--- src/rtl/axilite_seq_pkg.sv ---
// Shared types and constants for the AXI-lite command sequencer.
// Provides the FSM state encoding, the command payload carried through the
// FIFO, AXI response codes and default bus widths.
package axilite_seq_pkg;

  localparam int unsigned SEQ_ADDR_W = 32;
  localparam int unsigned SEQ_DATA_W = 64;
  localparam int unsigned SEQ_STRB_W = SEQ_DATA_W / 8;
  localparam int unsigned ERR_CNT_W  = 16;

  localparam logic [1:0] RESP_OKAY   = 2'b00;
  localparam logic [1:0] RESP_EXOKAY = 2'b01;
  localparam logic [1:0] RESP_SLVERR = 2'b10;
  localparam logic [1:0] RESP_DECERR = 2'b11;

  typedef enum logic [1:0] {
    IDLE,
    ISSUE,
    WAIT_DONE,
    RESP
  } seq_state_t;

  typedef struct packed {
    logic                  w_r;
    logic [SEQ_ADDR_W-1:0] addr;
    logic [SEQ_DATA_W-1:0] data;
    logic [SEQ_STRB_W-1:0] strb;
  } cmd_t;

  localparam int unsigned CMD_W = $bits(cmd_t);

  // SLVERR and DECERR both have the upper bit set.
  function automatic logic is_err_resp(input logic [1:0] resp);
    return resp[1];
  endfunction

endpackage

--- src/rtl/axilite_cmd_sequencer_if.sv ---
// Bus bundle for the command sequencer: command producer port, AXI-lite
// master user interface, response port and status outputs.
// Modport master: the sequencer side. Modport slave: the environment side
// (command producer, AXI-lite master and response consumer).
interface axilite_cmd_sequencer_if
  import axilite_seq_pkg::*;
#(
  parameter int unsigned ADDR_W = SEQ_ADDR_W,
  parameter int unsigned DATA_W = SEQ_DATA_W
);
  localparam int unsigned STRB_W = DATA_W / 8;

  // Command producer
  logic              cmd_valid;
  logic              cmd_ready;
  logic              cmd_w_r;
  logic [ADDR_W-1:0] cmd_addr;
  logic [DATA_W-1:0] cmd_data;
  logic [STRB_W-1:0] cmd_strb;

  // AXI-lite master user interface
  logic              user_start;
  logic              user_w_r;
  logic [ADDR_W-1:0] user_addr_in;
  logic [DATA_W-1:0] user_data_in;
  logic [STRB_W-1:0] user_data_strb;
  logic              user_free;
  logic [1:0]        user_status;
  logic [DATA_W-1:0] user_data_out;
  logic              user_data_out_valid;
  logic              user_w_r_out;
  logic [ADDR_W-1:0] user_addr_out;

  // Response port
  logic              rsp_valid;
  logic              rsp_ready;
  logic              rsp_w_r;
  logic [ADDR_W-1:0] rsp_addr;
  logic [DATA_W-1:0] rsp_data;
  logic [1:0]        rsp_status;

  // Status
  logic              busy;
  logic [15:0]       err_count;
  logic              timeout_flag;

  modport master (
    input  cmd_valid, cmd_w_r, cmd_addr, cmd_data, cmd_strb,
    output cmd_ready,
    output user_start, user_w_r, user_addr_in, user_data_in, user_data_strb,
    input  user_free, user_status, user_data_out, user_data_out_valid,
    input  user_w_r_out, user_addr_out,
    output rsp_valid, rsp_w_r, rsp_addr, rsp_data, rsp_status,
    input  rsp_ready,
    output busy, err_count, timeout_flag
  );

  modport slave (
    output cmd_valid, cmd_w_r, cmd_addr, cmd_data, cmd_strb,
    input  cmd_ready,
    input  user_start, user_w_r, user_addr_in, user_data_in, user_data_strb,
    output user_free, user_status, user_data_out, user_data_out_valid,
    output user_w_r_out, user_addr_out,
    input  rsp_valid, rsp_w_r, rsp_addr, rsp_data, rsp_status,
    output rsp_ready,
    input  busy, err_count, timeout_flag
  );

endinterface

--- src/rtl/sync_fifo.sv ---
// First-word-fall-through synchronous FIFO (holds cmd_t in the sequencer).
// Ports: clk, rst (sync, active-high), push/wdata, pop, head_c (current head,
// valid when !empty), full/empty/count (registered), count_next_c (occupancy
// after this cycle's push/pop). DEPTH must be a power of two, at least 2.
module sync_fifo #(
  parameter  int unsigned WIDTH = 8,
  parameter  int unsigned DEPTH = 4,
  localparam int unsigned CNT_W = $clog2(DEPTH) + 1
) (
  input  logic             clk,
  input  logic             rst,
  input  logic             push,
  input  logic [WIDTH-1:0] wdata,
  input  logic             pop,
  output logic [WIDTH-1:0] head_c,
  output logic             full,
  output logic             empty,
  output logic [CNT_W-1:0] count,
  output logic [CNT_W-1:0] count_next_c
);

  localparam int unsigned PTR_W = $clog2(DEPTH);

  logic [WIDTH-1:0] mem_q [DEPTH];
  logic [PTR_W-1:0] wr_ptr_q, wr_ptr_d;
  logic [PTR_W-1:0] rd_ptr_q, rd_ptr_d;
  logic [CNT_W-1:0] count_q, count_d;
  logic             full_q, full_d;
  logic             empty_q, empty_d;

  // Pointer/occupancy update; pointers wrap naturally at the power-of-two depth.
  always_comb begin
    wr_ptr_d = wr_ptr_q;
    rd_ptr_d = rd_ptr_q;
    count_d  = count_q;
    if (push) wr_ptr_d = wr_ptr_q + PTR_W'(1);
    if (pop)  rd_ptr_d = rd_ptr_q + PTR_W'(1);
    case ({push, pop})
      2'b10:   count_d = count_q + CNT_W'(1);
      2'b01:   count_d = count_q - CNT_W'(1);
      default: count_d = count_q;
    endcase
    full_d  = (count_d == CNT_W'(DEPTH));
    empty_d = (count_d == '0);
  end

  always_ff @(posedge clk) begin
    if (rst) begin
      wr_ptr_q <= '0;
      rd_ptr_q <= '0;
      count_q  <= '0;
      full_q   <= 1'b0;
      empty_q  <= 1'b1;
    end else begin
      wr_ptr_q <= wr_ptr_d;
      rd_ptr_q <= rd_ptr_d;
      count_q  <= count_d;
      full_q   <= full_d;
      empty_q  <= empty_d;
    end
  end

  // Storage needs no reset; occupancy tracking guards every read.
  always_ff @(posedge clk) begin
    if (push) mem_q[wr_ptr_q] <= wdata;
  end

  assign head_c       = mem_q[rd_ptr_q];
  assign full         = full_q;
  assign empty        = empty_q;
  assign count        = count_q;
  assign count_next_c = count_d;

endmodule

--- src/rtl/axilite_cmd_sequencer.sv ---
// Command front-end for the AXI-lite master: buffers commands in a FWFT FIFO,
// issues them one at a time on user_start, detects completion on the rising
// edge of user_data_out_valid and returns one response per command.
// Ports: aclk, areset (sync, active-high), bus (master modport: cmd_*, user_*,
// rsp_*, busy, err_count, timeout_flag). ADDR_W/DATA_W must match the package
// widths used for the command payload.
module axilite_cmd_sequencer
  import axilite_seq_pkg::*;
#(
  parameter int unsigned ADDR_W      = SEQ_ADDR_W,
  parameter int unsigned DATA_W      = SEQ_DATA_W,
  parameter int unsigned FIFO_DEPTH  = 4,
  parameter int unsigned TIMEOUT_CYC = 1024
) (
  input  logic                   aclk,
  input  logic                   areset,
  axilite_cmd_sequencer_if.master bus
);

  localparam int unsigned STRB_W = DATA_W / 8;
  localparam int unsigned CNT_W  = $clog2(FIFO_DEPTH) + 1;
  localparam int unsigned TMO_W  = $clog2(TIMEOUT_CYC + 1);

  seq_state_t         state_q, state_d;
  cmd_t               cmd_in_c;
  cmd_t               fifo_head_c;
  cmd_t               shadow_q, shadow_d;
  logic               fifo_push, fifo_pop;
  logic               fifo_full, fifo_empty;
  logic [CNT_W-1:0]   fifo_count, fifo_count_next_c;
  logic               done_q, done_d, done_c;
  logic               addr_mismatch_c;
  logic [TMO_W-1:0]   tmo_cnt_q, tmo_cnt_d;
  logic               timeout_q, timeout_d;
  logic [ERR_CNT_W-1:0] err_cnt_q, err_cnt_d;
  logic               cmd_ready_q, cmd_ready_d;
  logic               busy_q, busy_d;
  logic               user_start_q, user_start_d;
  logic               user_w_r_q, user_w_r_d;
  logic [ADDR_W-1:0]  user_addr_q, user_addr_d;
  logic [DATA_W-1:0]  user_data_q, user_data_d;
  logic [STRB_W-1:0]  user_strb_q, user_strb_d;
  logic               rsp_valid_q, rsp_valid_d;
  logic               rsp_w_r_q, rsp_w_r_d;
  logic [ADDR_W-1:0]  rsp_addr_q, rsp_addr_d;
  logic [DATA_W-1:0]  rsp_data_q, rsp_data_d;
  logic [1:0]         rsp_status_q, rsp_status_d;

  // Command buffer
  assign cmd_in_c  = '{w_r: bus.cmd_w_r, addr: bus.cmd_addr,
                       data: bus.cmd_data, strb: bus.cmd_strb};
  assign fifo_push = bus.cmd_valid & cmd_ready_q;

  sync_fifo #(
    .WIDTH (CMD_W),
    .DEPTH (FIFO_DEPTH)
  ) u_fifo (
    .clk          (aclk),
    .rst          (areset),
    .push         (fifo_push),
    .wdata        (cmd_in_c),
    .pop          (fifo_pop),
    .head_c       (fifo_head_c),
    .full         (fifo_full),
    .empty        (fifo_empty),
    .count        (fifo_count),
    .count_next_c (fifo_count_next_c)
  );

  // The master keeps valid high until its next address phase, so only a
  // rising edge marks a new completion.
  assign done_d          = bus.user_data_out_valid;
  assign done_c          = bus.user_data_out_valid & ~done_q;
  assign addr_mismatch_c = (bus.user_addr_out != shadow_q.addr);

  // Next-state and output logic
  always_comb begin
    state_d      = state_q;
    fifo_pop     = 1'b0;
    shadow_d     = shadow_q;
    tmo_cnt_d    = tmo_cnt_q;
    timeout_d    = timeout_q;
    err_cnt_d    = err_cnt_q;
    rsp_w_r_d    = rsp_w_r_q;
    rsp_addr_d   = rsp_addr_q;
    rsp_data_d   = rsp_data_q;
    rsp_status_d = rsp_status_q;

    case (state_q)
      IDLE: begin
        if (!fifo_empty && bus.user_free) state_d = ISSUE;
      end
      ISSUE: begin
        fifo_pop  = 1'b1;
        shadow_d  = fifo_head_c;
        tmo_cnt_d = '0;
        state_d   = WAIT_DONE;
      end
      WAIT_DONE: begin
        if (done_c) begin
          rsp_w_r_d    = bus.user_w_r_out;
          rsp_addr_d   = bus.user_addr_out;
          rsp_data_d   = bus.user_w_r_out ? bus.user_data_out : '0;
          rsp_status_d = addr_mismatch_c ? RESP_SLVERR : bus.user_status;
          if (is_err_resp(bus.user_status) && (err_cnt_q != '1)) begin
            err_cnt_d = err_cnt_q + ERR_CNT_W'(1);
          end
          state_d = RESP;
        end else begin
          // Keep waiting after timeout; the counter just saturates.
          if (tmo_cnt_q != TMO_W'(TIMEOUT_CYC)) tmo_cnt_d = tmo_cnt_q + TMO_W'(1);
          if (tmo_cnt_d == TMO_W'(TIMEOUT_CYC)) timeout_d = 1'b1;
        end
      end
      RESP: begin
        if (bus.rsp_ready) state_d = IDLE;
      end
      default: state_d = IDLE;
    endcase

    // Outputs registered from the next state so they line up with state_q.
    user_start_d = (state_d == ISSUE);
    user_w_r_d   = user_start_d ? fifo_head_c.w_r  : 1'b0;
    user_addr_d  = user_start_d ? fifo_head_c.addr : '0;
    user_data_d  = user_start_d ? fifo_head_c.data : '0;
    user_strb_d  = user_start_d ? fifo_head_c.strb : '0;
    rsp_valid_d  = (state_d == RESP);
    busy_d       = (fifo_count_next_c != '0) || (state_d != IDLE);
    cmd_ready_d  = (fifo_count_next_c != CNT_W'(FIFO_DEPTH));
  end

  always_ff @(posedge aclk) begin
    if (areset) begin
      state_q      <= IDLE;
      shadow_q     <= '0;
      done_q       <= 1'b0;
      tmo_cnt_q    <= '0;
      timeout_q    <= 1'b0;
      err_cnt_q    <= '0;
      cmd_ready_q  <= 1'b0;
      busy_q       <= 1'b0;
      user_start_q <= 1'b0;
      user_w_r_q   <= 1'b0;
      user_addr_q  <= '0;
      user_data_q  <= '0;
      user_strb_q  <= '0;
      rsp_valid_q  <= 1'b0;
      rsp_w_r_q    <= 1'b0;
      rsp_addr_q   <= '0;
      rsp_data_q   <= '0;
      rsp_status_q <= RESP_OKAY;
    end else begin
      state_q      <= state_d;
      shadow_q     <= shadow_d;
      done_q       <= done_d;
      tmo_cnt_q    <= tmo_cnt_d;
      timeout_q    <= timeout_d;
      err_cnt_q    <= err_cnt_d;
      cmd_ready_q  <= cmd_ready_d;
      busy_q       <= busy_d;
      user_start_q <= user_start_d;
      user_w_r_q   <= user_w_r_d;
      user_addr_q  <= user_addr_d;
      user_data_q  <= user_data_d;
      user_strb_q  <= user_strb_d;
      rsp_valid_q  <= rsp_valid_d;
      rsp_w_r_q    <= rsp_w_r_d;
      rsp_addr_q   <= rsp_addr_d;
      rsp_data_q   <= rsp_data_d;
      rsp_status_q <= rsp_status_d;
    end
  end

  assign bus.cmd_ready      = cmd_ready_q;
  assign bus.user_start     = user_start_q;
  assign bus.user_w_r       = user_w_r_q;
  assign bus.user_addr_in   = user_addr_q;
  assign bus.user_data_in   = user_data_q;
  assign bus.user_data_strb = user_strb_q;
  assign bus.rsp_valid      = rsp_valid_q;
  assign bus.rsp_w_r        = rsp_w_r_q;
  assign bus.rsp_addr       = rsp_addr_q;
  assign bus.rsp_data       = rsp_data_q;
  assign bus.rsp_status     = rsp_status_q;
  assign bus.busy           = busy_q;
  assign bus.err_count      = err_cnt_q;
  assign bus.timeout_flag   = timeout_q;

  // Completion must echo the address that was issued.
  a_addr_match: assert property (@(posedge aclk) disable iff (areset)
    (state_q == WAIT_DONE && done_c) |-> !addr_mismatch_c)
    else $error("axilite_cmd_sequencer: completion address differs from issued address");

  // Pushes are gated by cmd_ready, so the FIFO never overflows.
  a_no_overflow: assert property (@(posedge aclk) disable iff (areset)
    fifo_push |-> (!fifo_full && fifo_count < CNT_W'(FIFO_DEPTH)))
    else $error("axilite_cmd_sequencer: push into full command FIFO");

endmodule
--- src/flat_wrapper.sv ---
// flat-port wrapper written by rule: the top's interface ports become plain ports
module axilite_cmd_sequencer_flat import axilite_seq_pkg::*;
#(
  parameter int unsigned ADDR_W      = SEQ_ADDR_W,
  parameter int unsigned DATA_W      = SEQ_DATA_W,
  parameter int unsigned FIFO_DEPTH  = 4,
  parameter int unsigned TIMEOUT_CYC = 1024
)
  (aclk, areset, bus_cmd_valid, bus_cmd_w_r, bus_cmd_addr, bus_cmd_data, bus_cmd_strb, bus_cmd_ready, bus_user_start, bus_user_w_r, bus_user_addr_in, bus_user_data_in, bus_user_data_strb, bus_user_free, bus_user_status, bus_user_data_out, bus_user_data_out_valid, bus_user_w_r_out, bus_user_addr_out, bus_rsp_valid, bus_rsp_w_r, bus_rsp_addr, bus_rsp_data, bus_rsp_status, bus_rsp_ready, bus_busy, bus_err_count, bus_timeout_flag);
  axilite_cmd_sequencer_if #(.ADDR_W(ADDR_W), .DATA_W(DATA_W)) bus_i ();
  input  logic aclk;
  input  logic areset;
  input wire logic [$bits(bus_i.cmd_valid)-1:0] bus_cmd_valid;
  input wire logic [$bits(bus_i.cmd_w_r)-1:0] bus_cmd_w_r;
  input wire logic [$bits(bus_i.cmd_addr)-1:0] bus_cmd_addr;
  input wire logic [$bits(bus_i.cmd_data)-1:0] bus_cmd_data;
  input wire logic [$bits(bus_i.cmd_strb)-1:0] bus_cmd_strb;
  output wire logic [$bits(bus_i.cmd_ready)-1:0] bus_cmd_ready;
  output wire logic [$bits(bus_i.user_start)-1:0] bus_user_start;
  output wire logic [$bits(bus_i.user_w_r)-1:0] bus_user_w_r;
  output wire logic [$bits(bus_i.user_addr_in)-1:0] bus_user_addr_in;
  output wire logic [$bits(bus_i.user_data_in)-1:0] bus_user_data_in;
  output wire logic [$bits(bus_i.user_data_strb)-1:0] bus_user_data_strb;
  input wire logic [$bits(bus_i.user_free)-1:0] bus_user_free;
  input wire logic [$bits(bus_i.user_status)-1:0] bus_user_status;
  input wire logic [$bits(bus_i.user_data_out)-1:0] bus_user_data_out;
  input wire logic [$bits(bus_i.user_data_out_valid)-1:0] bus_user_data_out_valid;
  input wire logic [$bits(bus_i.user_w_r_out)-1:0] bus_user_w_r_out;
  input wire logic [$bits(bus_i.user_addr_out)-1:0] bus_user_addr_out;
  output wire logic [$bits(bus_i.rsp_valid)-1:0] bus_rsp_valid;
  output wire logic [$bits(bus_i.rsp_w_r)-1:0] bus_rsp_w_r;
  output wire logic [$bits(bus_i.rsp_addr)-1:0] bus_rsp_addr;
  output wire logic [$bits(bus_i.rsp_data)-1:0] bus_rsp_data;
  output wire logic [$bits(bus_i.rsp_status)-1:0] bus_rsp_status;
  input wire logic [$bits(bus_i.rsp_ready)-1:0] bus_rsp_ready;
  output wire logic [$bits(bus_i.busy)-1:0] bus_busy;
  output wire logic [$bits(bus_i.err_count)-1:0] bus_err_count;
  output wire logic [$bits(bus_i.timeout_flag)-1:0] bus_timeout_flag;
  assign bus_i.cmd_valid = bus_cmd_valid;
  assign bus_i.cmd_w_r = bus_cmd_w_r;
  assign bus_i.cmd_addr = bus_cmd_addr;
  assign bus_i.cmd_data = bus_cmd_data;
  assign bus_i.cmd_strb = bus_cmd_strb;
  assign bus_cmd_ready = bus_i.cmd_ready;
  assign bus_user_start = bus_i.user_start;
  assign bus_user_w_r = bus_i.user_w_r;
  assign bus_user_addr_in = bus_i.user_addr_in;
  assign bus_user_data_in = bus_i.user_data_in;
  assign bus_user_data_strb = bus_i.user_data_strb;
  assign bus_i.user_free = bus_user_free;
  assign bus_i.user_status = bus_user_status;
  assign bus_i.user_data_out = bus_user_data_out;
  assign bus_i.user_data_out_valid = bus_user_data_out_valid;
  assign bus_i.user_w_r_out = bus_user_w_r_out;
  assign bus_i.user_addr_out = bus_user_addr_out;
  assign bus_rsp_valid = bus_i.rsp_valid;
  assign bus_rsp_w_r = bus_i.rsp_w_r;
  assign bus_rsp_addr = bus_i.rsp_addr;
  assign bus_rsp_data = bus_i.rsp_data;
  assign bus_rsp_status = bus_i.rsp_status;
  assign bus_i.rsp_ready = bus_rsp_ready;
  assign bus_busy = bus_i.busy;
  assign bus_err_count = bus_i.err_count;
  assign bus_timeout_flag = bus_i.timeout_flag;
  axilite_cmd_sequencer #(.ADDR_W(ADDR_W), .DATA_W(DATA_W), .FIFO_DEPTH(FIFO_DEPTH), .TIMEOUT_CYC(TIMEOUT_CYC)) u_core (.aclk(aclk), .areset(areset), .bus(bus_i));
endmodule
--- config.mk ---
export PLATFORM = ihp-sg13g2
export DESIGN_NAME = axilite_cmd_sequencer_flat
export DESIGN_NICKNAME = d
export VERILOG_FILES = /design/src/rtl/axilite_seq_pkg.sv /design/src/rtl/axilite_cmd_sequencer_if.sv /design/src/rtl/sync_fifo.sv /design/src/rtl/axilite_cmd_sequencer.sv /design/src/flat_wrapper.sv
export SDC_FILE = /design/constraint.sdc
export NUM_CORES = 1
export LEC_CHECK = 0
export BUFFER_PORTS_ARGS = -buffer_cell sg13g2_buf_2
export CORE_MARGIN = 18
export CORE_UTILIZATION = 55
export CTS_BUF_LIST = sg13g2_buf_8
export DETAILED_ROUTE_END_ITERATION = 8
export PLACE_DENSITY = 0.79
export SLEW_MARGIN = 10
export SYNTH_ARGS = -nofsm -noshare
export SYNTH_HDL_FRONTEND = slang
export SYNTH_HIERARCHICAL = 1
export SYNTH_SLANG_ARGS = --single-unit
--- constraint.sdc ---
create_clock -name aclk -period 1.55 [get_ports aclk]
set_input_delay 0.0775 -clock aclk [delete_from_list [all_inputs] [get_ports aclk]]
set_output_delay 0.0775 -clock aclk [all_outputs]
set_load 0.02 [all_outputs]
==> impl_metrics.env, run 1 <==
export IMPL_grt_pass1_wl_um=168200
export IMPL_leakage_uw=2.350
export IMPL_wl_um=113900
export IMPL_gp_congestion=0.5235
export IMPL_place_ws_ps=212.4
export IMPL_drv_slew=0
export IMPL_drtIter0Drc=1062
export IMPL_wire_per_inst_um=31.11
export IMPL_arrival_ps=1710
export IMPL_power_density_nw_per_um2=630.0
export IMPL_coreArea_um2=99090
export IMPL_syn_area_per_cell_um2=26.03
export IMPL_endpoint_kind="flop"
export IMPL_dpl_cell_count=3337
export IMPL_fin_crit_sh_pct=93.92
export IMPL_path_clk_slew_ps=30
export IMPL_tightestPinTransition_ps=340.7
export IMPL_cts_buffers_inserted=105
export IMPL_hold_viol=0
export IMPL_die_height_um=352.2
export IMPL_fin_skew_ps=8.547
export IMPL_tapCellCount=0
export IMPL_drc=0
export IMPL_dp_hpwl_um=83590
export IMPL_syn_inst=2112
export IMPL_yosys_warnings=5
export IMPL_clk_latency_ps=390
export IMPL_fin_tns_setup_ps=0
export IMPL_cp_required_ps=1800
export IMPL_ctsRootBufferMaster="buf_8"
export IMPL_grt_overflow_total=0
export IMPL_violations="max-fanout violations"
export IMPL_cp_start_kind="flop"
export IMPL_final_antenna_net_count=0
export IMPL_maxCapViolCount=0
export IMPL_numPortBuffers=434
export IMPL_antenna_found_initial=0
export IMPL_drive_above_1_share_pct=17.62
export IMPL_relSlewSlack_pct=86.41
export IMPL_nNetsFinal=3863
export IMPL_outcome="complete, but fails checks"
export IMPL_area_growth_pct=27.11
export IMPL_fin_crit_ps=1456
export IMPL_drv_fanout=1
export IMPL_grt_use_total_pct=11.66
export IMPL_num_antenna_cells=0
export IMPL_design_area_um2=69890
export IMPL_grt_max_degree=17
export IMPL_firstDrtPassIters=5
export IMPL_cts_tree="built"
export IMPL_clkSinkCount=701
export IMPL_fillers=4057
export IMPL_fmax_ghz=0.6869
export IMPL_fin_cells=3661
export IMPL_hp_class="input pin to flop"
export IMPL_max_vdd_ir_drop_mv=14.97
export IMPL_vias=20350
export IMPL_start_util_pct=55.49
export IMPL_grt_pass1_vias=22040
export IMPL_worstPathMaxFanout=8
export IMPL_worst_slack_ps=94.26
export IMPL_post_cts_setup_buffers=0
export IMPL_chipWidth_um=352.2
export IMPL_htreeDepth=4
export IMPL_finalSetupViolCount=0
export IMPL_clk_path_buf_depth=3
export IMPL_postPlaceCellArea_um2=63790
export IMPL_syn_area_um2=54980
export IMPL_dieArea_um2=124000
export IMPL_ios=435
export IMPL_vias_per_cell=5.560
export IMPL_rows=83
export IMPL_crit_type="flop to flop"
export IMPL_grt_setup_unrepaired="false"
==> cell type report <==
cell class | count | area [um^2] | area share, %
Sequential cell | 701 | 34340 | 49.14
Multi-Input combinational cell | 1247 | 18240 | 26.11
Timing Repair Buffer | 884 | 9462 | 13.54
Tie cell | 701 | 5088 | 7.280
Clock buffer | 113 | 2665 | 3.814
Inverter | 13 | 72.58 | 0.1039
Clock inverter | 2 | 12.70 | 0.01817
==> registers in the layout, summed over array words and instances, names as in the netlist, 2 cells and up, named ones only <==
name	count
u_core/bus.user_data_strb	8
u_core/bus.user_data_in	64
u_core/bus.rsp_addr	32
u_core/bus.user_addr_in	32
u_core/u_fifo/count	3
u_core/tmo_cnt_q	11
u_core/u_fifo/rd_ptr_q	2
u_core/u_fifo/wr_ptr_q	2
u_core/bus.rsp_data	64
u_core/u_fifo/mem_q	420
u_core/bus.err_count	16
u_core/shadow_q	32
u_core/bus.rsp_status	2
u_core/state_q	2
==> routing by layer <==
| layer | up-vias | wire [um] | track usage (%) |
|---|---|---|---|
| Metal1 | 10540 | - | - |
| Metal4 | 14 | 3097 | 0.4745 |
| Metal2 | 9323 | 57640 | 27.17 |
| Metal5 | - | 80 | 0 |
| Metal3 | 474 | 53100 | 19.70 |
==> metrics by stage <==
step | utilization [%] | hold WS, ps | total power, uW
3_5_place_dp | 64.38 | 266.4 | 34050
6_report | 70.53 | 121.0 | 44030
5_1_grt | 70.53 | 55.36 | 45340
2_1_floorplan | - | 167.6 | 32610
4_1_cts | 70.53 | 51.07 | 44040
3_3_place_gp | 64.38 | 250.7 | 33790
==> critical path, cell delays in order (launching register included) <==
cell and delay (ps):
dfrbpq_1 210, nor2b_2 190, and2_1 200, buf_1 200
buf_1 210, nand3_1 160, a21oi_1 140
==> power by group <==
part	switching, uW	internal, uW	total, uW
clock	4460	5360	9820
sequential	1060	28500	29500
combinational	1810	2870	4680
==> worst paths after layout <==
check	start	endpoint	slack (ps)	depth (start not counted)
max	u_core/state_q[1]	u_core/bus.rsp_data[5]	90	6
min	bus_cmd_valid	u_core/u_fifo/wr_ptr_q[0]	120	4
max reg2reg	u_core/state_q[1]	u_core/bus.rsp_data[5]	90	6
min reg2reg	u_core/bus.rsp_data[37]	u_core/bus.rsp_data[37]	300	2
==> layout by cell type, fill, tap and decap left out, drive strengths merged, types with 3 or more instances in the layout <==
cell type,n
xor2,4
nand3,77
o21ai,9
dfrbpq,701
nor3,18
nand3b,7
mux4,105
tiehi,701
and2,115
nand4,12
and4,5
buf,788
and3,4
nand2b,4
or2,3
nand2,210
dlygate4sd3,209
nor2,31
a21oi,149
mux2,424
nor4,11
or3,3
inv,15
xnor2,43
nor2b,10
==> timing repair <==
item,in CTS,in global routing
hold endpoints to repair,528,0
hold buffers,209,0
gates resized for setup,0,0
(Power assumes the default switching activity.)
==> run 2, diff against run 1 <==
Settings changed: ABC_AREA from default to 1, REMOVE_ABC_BUFFERS from default to 1.
==> run 2 against run 1 <==
  * The flow finishes with violations (max-fanout violations, negative setup slack)
  * Non-clock buffer count up 175
  * Sequential power rose by 12%
  * Clock skew is 1.4 ps higher
  * Via count up 31%
  * Area after synthesis rose by 0.78%
  * Synthesized cell count grew 48%
  * Total power grew 16%
  * Largest power group unchanged
==> impl_metrics.env, run 2 <==
export IMPL_clkSinkCount=701
export IMPL_cp_common_cell="nor3_2"
export IMPL_clk_latency_ps=390
export IMPL_grt_overflow_total=0
export IMPL_dp_hpwl_um=90740
export IMPL_worst_slack_ps=-311.0
export IMPL_r2r_start="u_core/bus.err_count[1]"
export IMPL_power_frac_seq_pct=64.3
export IMPL_crit_type="flop to flop"
export IMPL_syn_area_per_cell_um2=17.70
export IMPL_path_depth=13
export IMPL_fin_crit_sh_pct=120.1
export IMPL_syn_area_um2=55410
export IMPL_cp_required_ps=1820
export IMPL_hp_class="input pin to flop"
export IMPL_fillers=4220
export IMPL_arrival_ps=2130
export IMPL_chipWidth_um=353.4
export IMPL_vias=26680
export IMPL_cts_buffers_inserted=105
export IMPL_final_antenna_net_count=0
export IMPL_total_power_uw=51230
export IMPL_fmax_ghz=0.5373
export IMPL_tightestPinTransition_ps=307.3
export IMPL_largest_reg_flops=420
export IMPL_p_sw_uw=10950
export IMPL_worstPathCellList="nand2_2, nor3_2, nand4_1, nor3_2, nand3_1, nor3_2, nand3_1, buf_4, nand2_2, buf_2, nand2_1, nand2_1, nor2_1"
export IMPL_grt_max_degree=17
export IMPL_hold_viol=0
export IMPL_numPortBuffers=434
export IMPL_wl_um=130900
export IMPL_htreeDepth=4
export IMPL_syn_inst=3130
export IMPL_place_ws_ps=7.260
export IMPL_p_int_uw=40280
export IMPL_drv_slew=0
export IMPL_crit_path_end="u_core/bus.err_count[1]"
export IMPL_pwr_share_clk_pct=19.5
export IMPL_tapCellCount=0
export IMPL_coreArea_um2=99390
export IMPL_wire_per_inst_um=27.42
export IMPL_finalSetupViolCount=16
export IMPL_critPathBufInv=2
export IMPL_drive_above_1_share_pct=14.33
export IMPL_switching_share_pct=21.37
export IMPL_die_height_um=353.4
export IMPL_cp_start_kind="flop"
export IMPL_worstReg2RegEnd="u_core/bus.err_count[1]"
export IMPL_antenna_found_initial=0
export IMPL_vias_per_cell=5.589
export IMPL_relSlewSlack_pct=87.74
export IMPL_combPwrFrac_pct=16.2
export IMPL_path_clk_slew_ps=40
export IMPL_max_flop_register="u_core/u_fifo/mem_q"
export IMPL_area_growth_pct=29.13
export IMPL_firstDrtPassIters=6
export IMPL_dieArea_um2=124900
export IMPL_critical_path_top_delay_family="simple AND/OR/NAND/NOR gates"
export IMPL_grt_setup_unrepaired="true"
export IMPL_grt_pass1_wl_um=195100
export IMPL_grt_pass1_vias=26910
export IMPL_fin_skew_ps=9.952
export IMPL_r2r_slack_ps=-310
export IMPL_cp_startpoint="u_core/bus.err_count[1]"
export IMPL_start_util_pct=55.75
export IMPL_rows=83
export IMPL_slowest_delay_ps=220
export IMPL_layout_common_cells="701 x tiehi, 699 x dfrbpq_1, 577 x nand2_1"
export IMPL_fin_crit_ps=1861
export IMPL_slowest_stage="nand3_1"
export IMPL_gp_congestion=0.6493
export IMPL_max_vdd_ir_drop_mv=11.99
export IMPL_clk_path_buf_depth=3
export IMPL_violations="max-fanout violations, negative setup slack"
export IMPL_ff2ff_path_depth=13
export IMPL_ios=435
export IMPL_drc=0
export IMPL_leakage_uw=2.247
export IMPL_nNetsFinal=4977
export IMPL_cts_tree="built"
export IMPL_maxCapViolCount=0
export IMPL_yosys_warnings=5
export IMPL_endpoint_kind="flop"
export IMPL_ctsRootBufferMaster="buf_8"
export IMPL_final_common_cell="tiehi"
export IMPL_drv_fanout=1
export IMPL_outcome="complete, but fails checks"
export IMPL_num_antenna_cells=0
export IMPL_grt_use_total_pct=13.15
export IMPL_worstPathMaxFanout=5
export IMPL_drtIter0Drc=1687
export IMPL_power_density_nw_per_um2=715.9
==> run 2: worst min path at each step <==
| stage | cells after the start | to | from |
|---|---|---|---|
| 2_1_floorplan | 1 | u_core/bus.err_count[5] | areset |
| 3_3_place_gp | 3 | u_core/bus.rsp_status[0] | bus_user_status[0] |
| 3_5_place_dp | 3 | u_core/bus.rsp_status[0] | bus_user_status[0] |
| 4_1_cts | 5 | u_core/u_fifo/wr_ptr_q[0] | bus_cmd_valid |
| 5_1_grt | 5 | u_core/u_fifo/wr_ptr_q[0] | bus_cmd_valid |
| 6_report | 5 | u_core/u_fifo/wr_ptr_q[0] | bus_cmd_valid |
==> run 2: area by class of cell <==
cell class	count	area [um^2]	area share, %
flip-flops and latches	701	34340	48.00
multi-input cells	1986	17270	24.13
repair buffers	1059	10990	15.36
tie cells	701	5088	7.110
clock buffers	114	2689	3.758
inverters	213	1170	1.636
==> run 2: tightest hold or removal path, cell delays in order <==
cell	delay (ps)
buf_2	60
nand2_1	40
inv_1	100
nor2_1	80
nor3_1	60
==> run 2: through the flow <==
step                      setup TNS [ps]  util (%)  cell area (um^2)  cells  hold WS (ps)
after global routing               -4552     71.99             71550   4774         53.08
after CTS                         -17.52     71.75             71320   4762         28.86
final                              -3802     71.99             71550   4774         70.38
after global placement                 0     65.60             65210   4437         250.2
after detailed placement               0     65.63             65230   4440         262.5
after floorplan                 -1191470         -             57780   3601         127.4
==> run 2: routing by layer <==
metal / global-route usage, % / vias to the layer above / routed length (um)
Metal1: - / 13570 / -
Metal2: 30.36 / 12060 / 62040
Metal3: 22.25 / 1011 / 60730
Metal4: 0.7677 / 53 / 7799
Metal5: 0.03244 / - / 307
==> run 2: power by group through the flow <==
stage	registers, uW	logic (uW)	clock network, uW
2_1_floorplan	32900	5040	0
3_3_place_gp	33000	7370	0
3_5_place_dp	33200	7690	0
4_1_cts	32900	8090	9930
5_1_grt	33300	9300	10700
6_report	32900	8300	9980
==> run 2: timing repair <==
action / 4_1_cts / 5_1_grt
endpoints found under the setup margin: 4 / 57
setup buffers: 0 / 12
pin swaps: 0 / 10
resized for setup: 2 / 31
gates cloned: 0 / 0
hold buffers: 208 / 0
endpoints found under the hold margin: 523 / 0
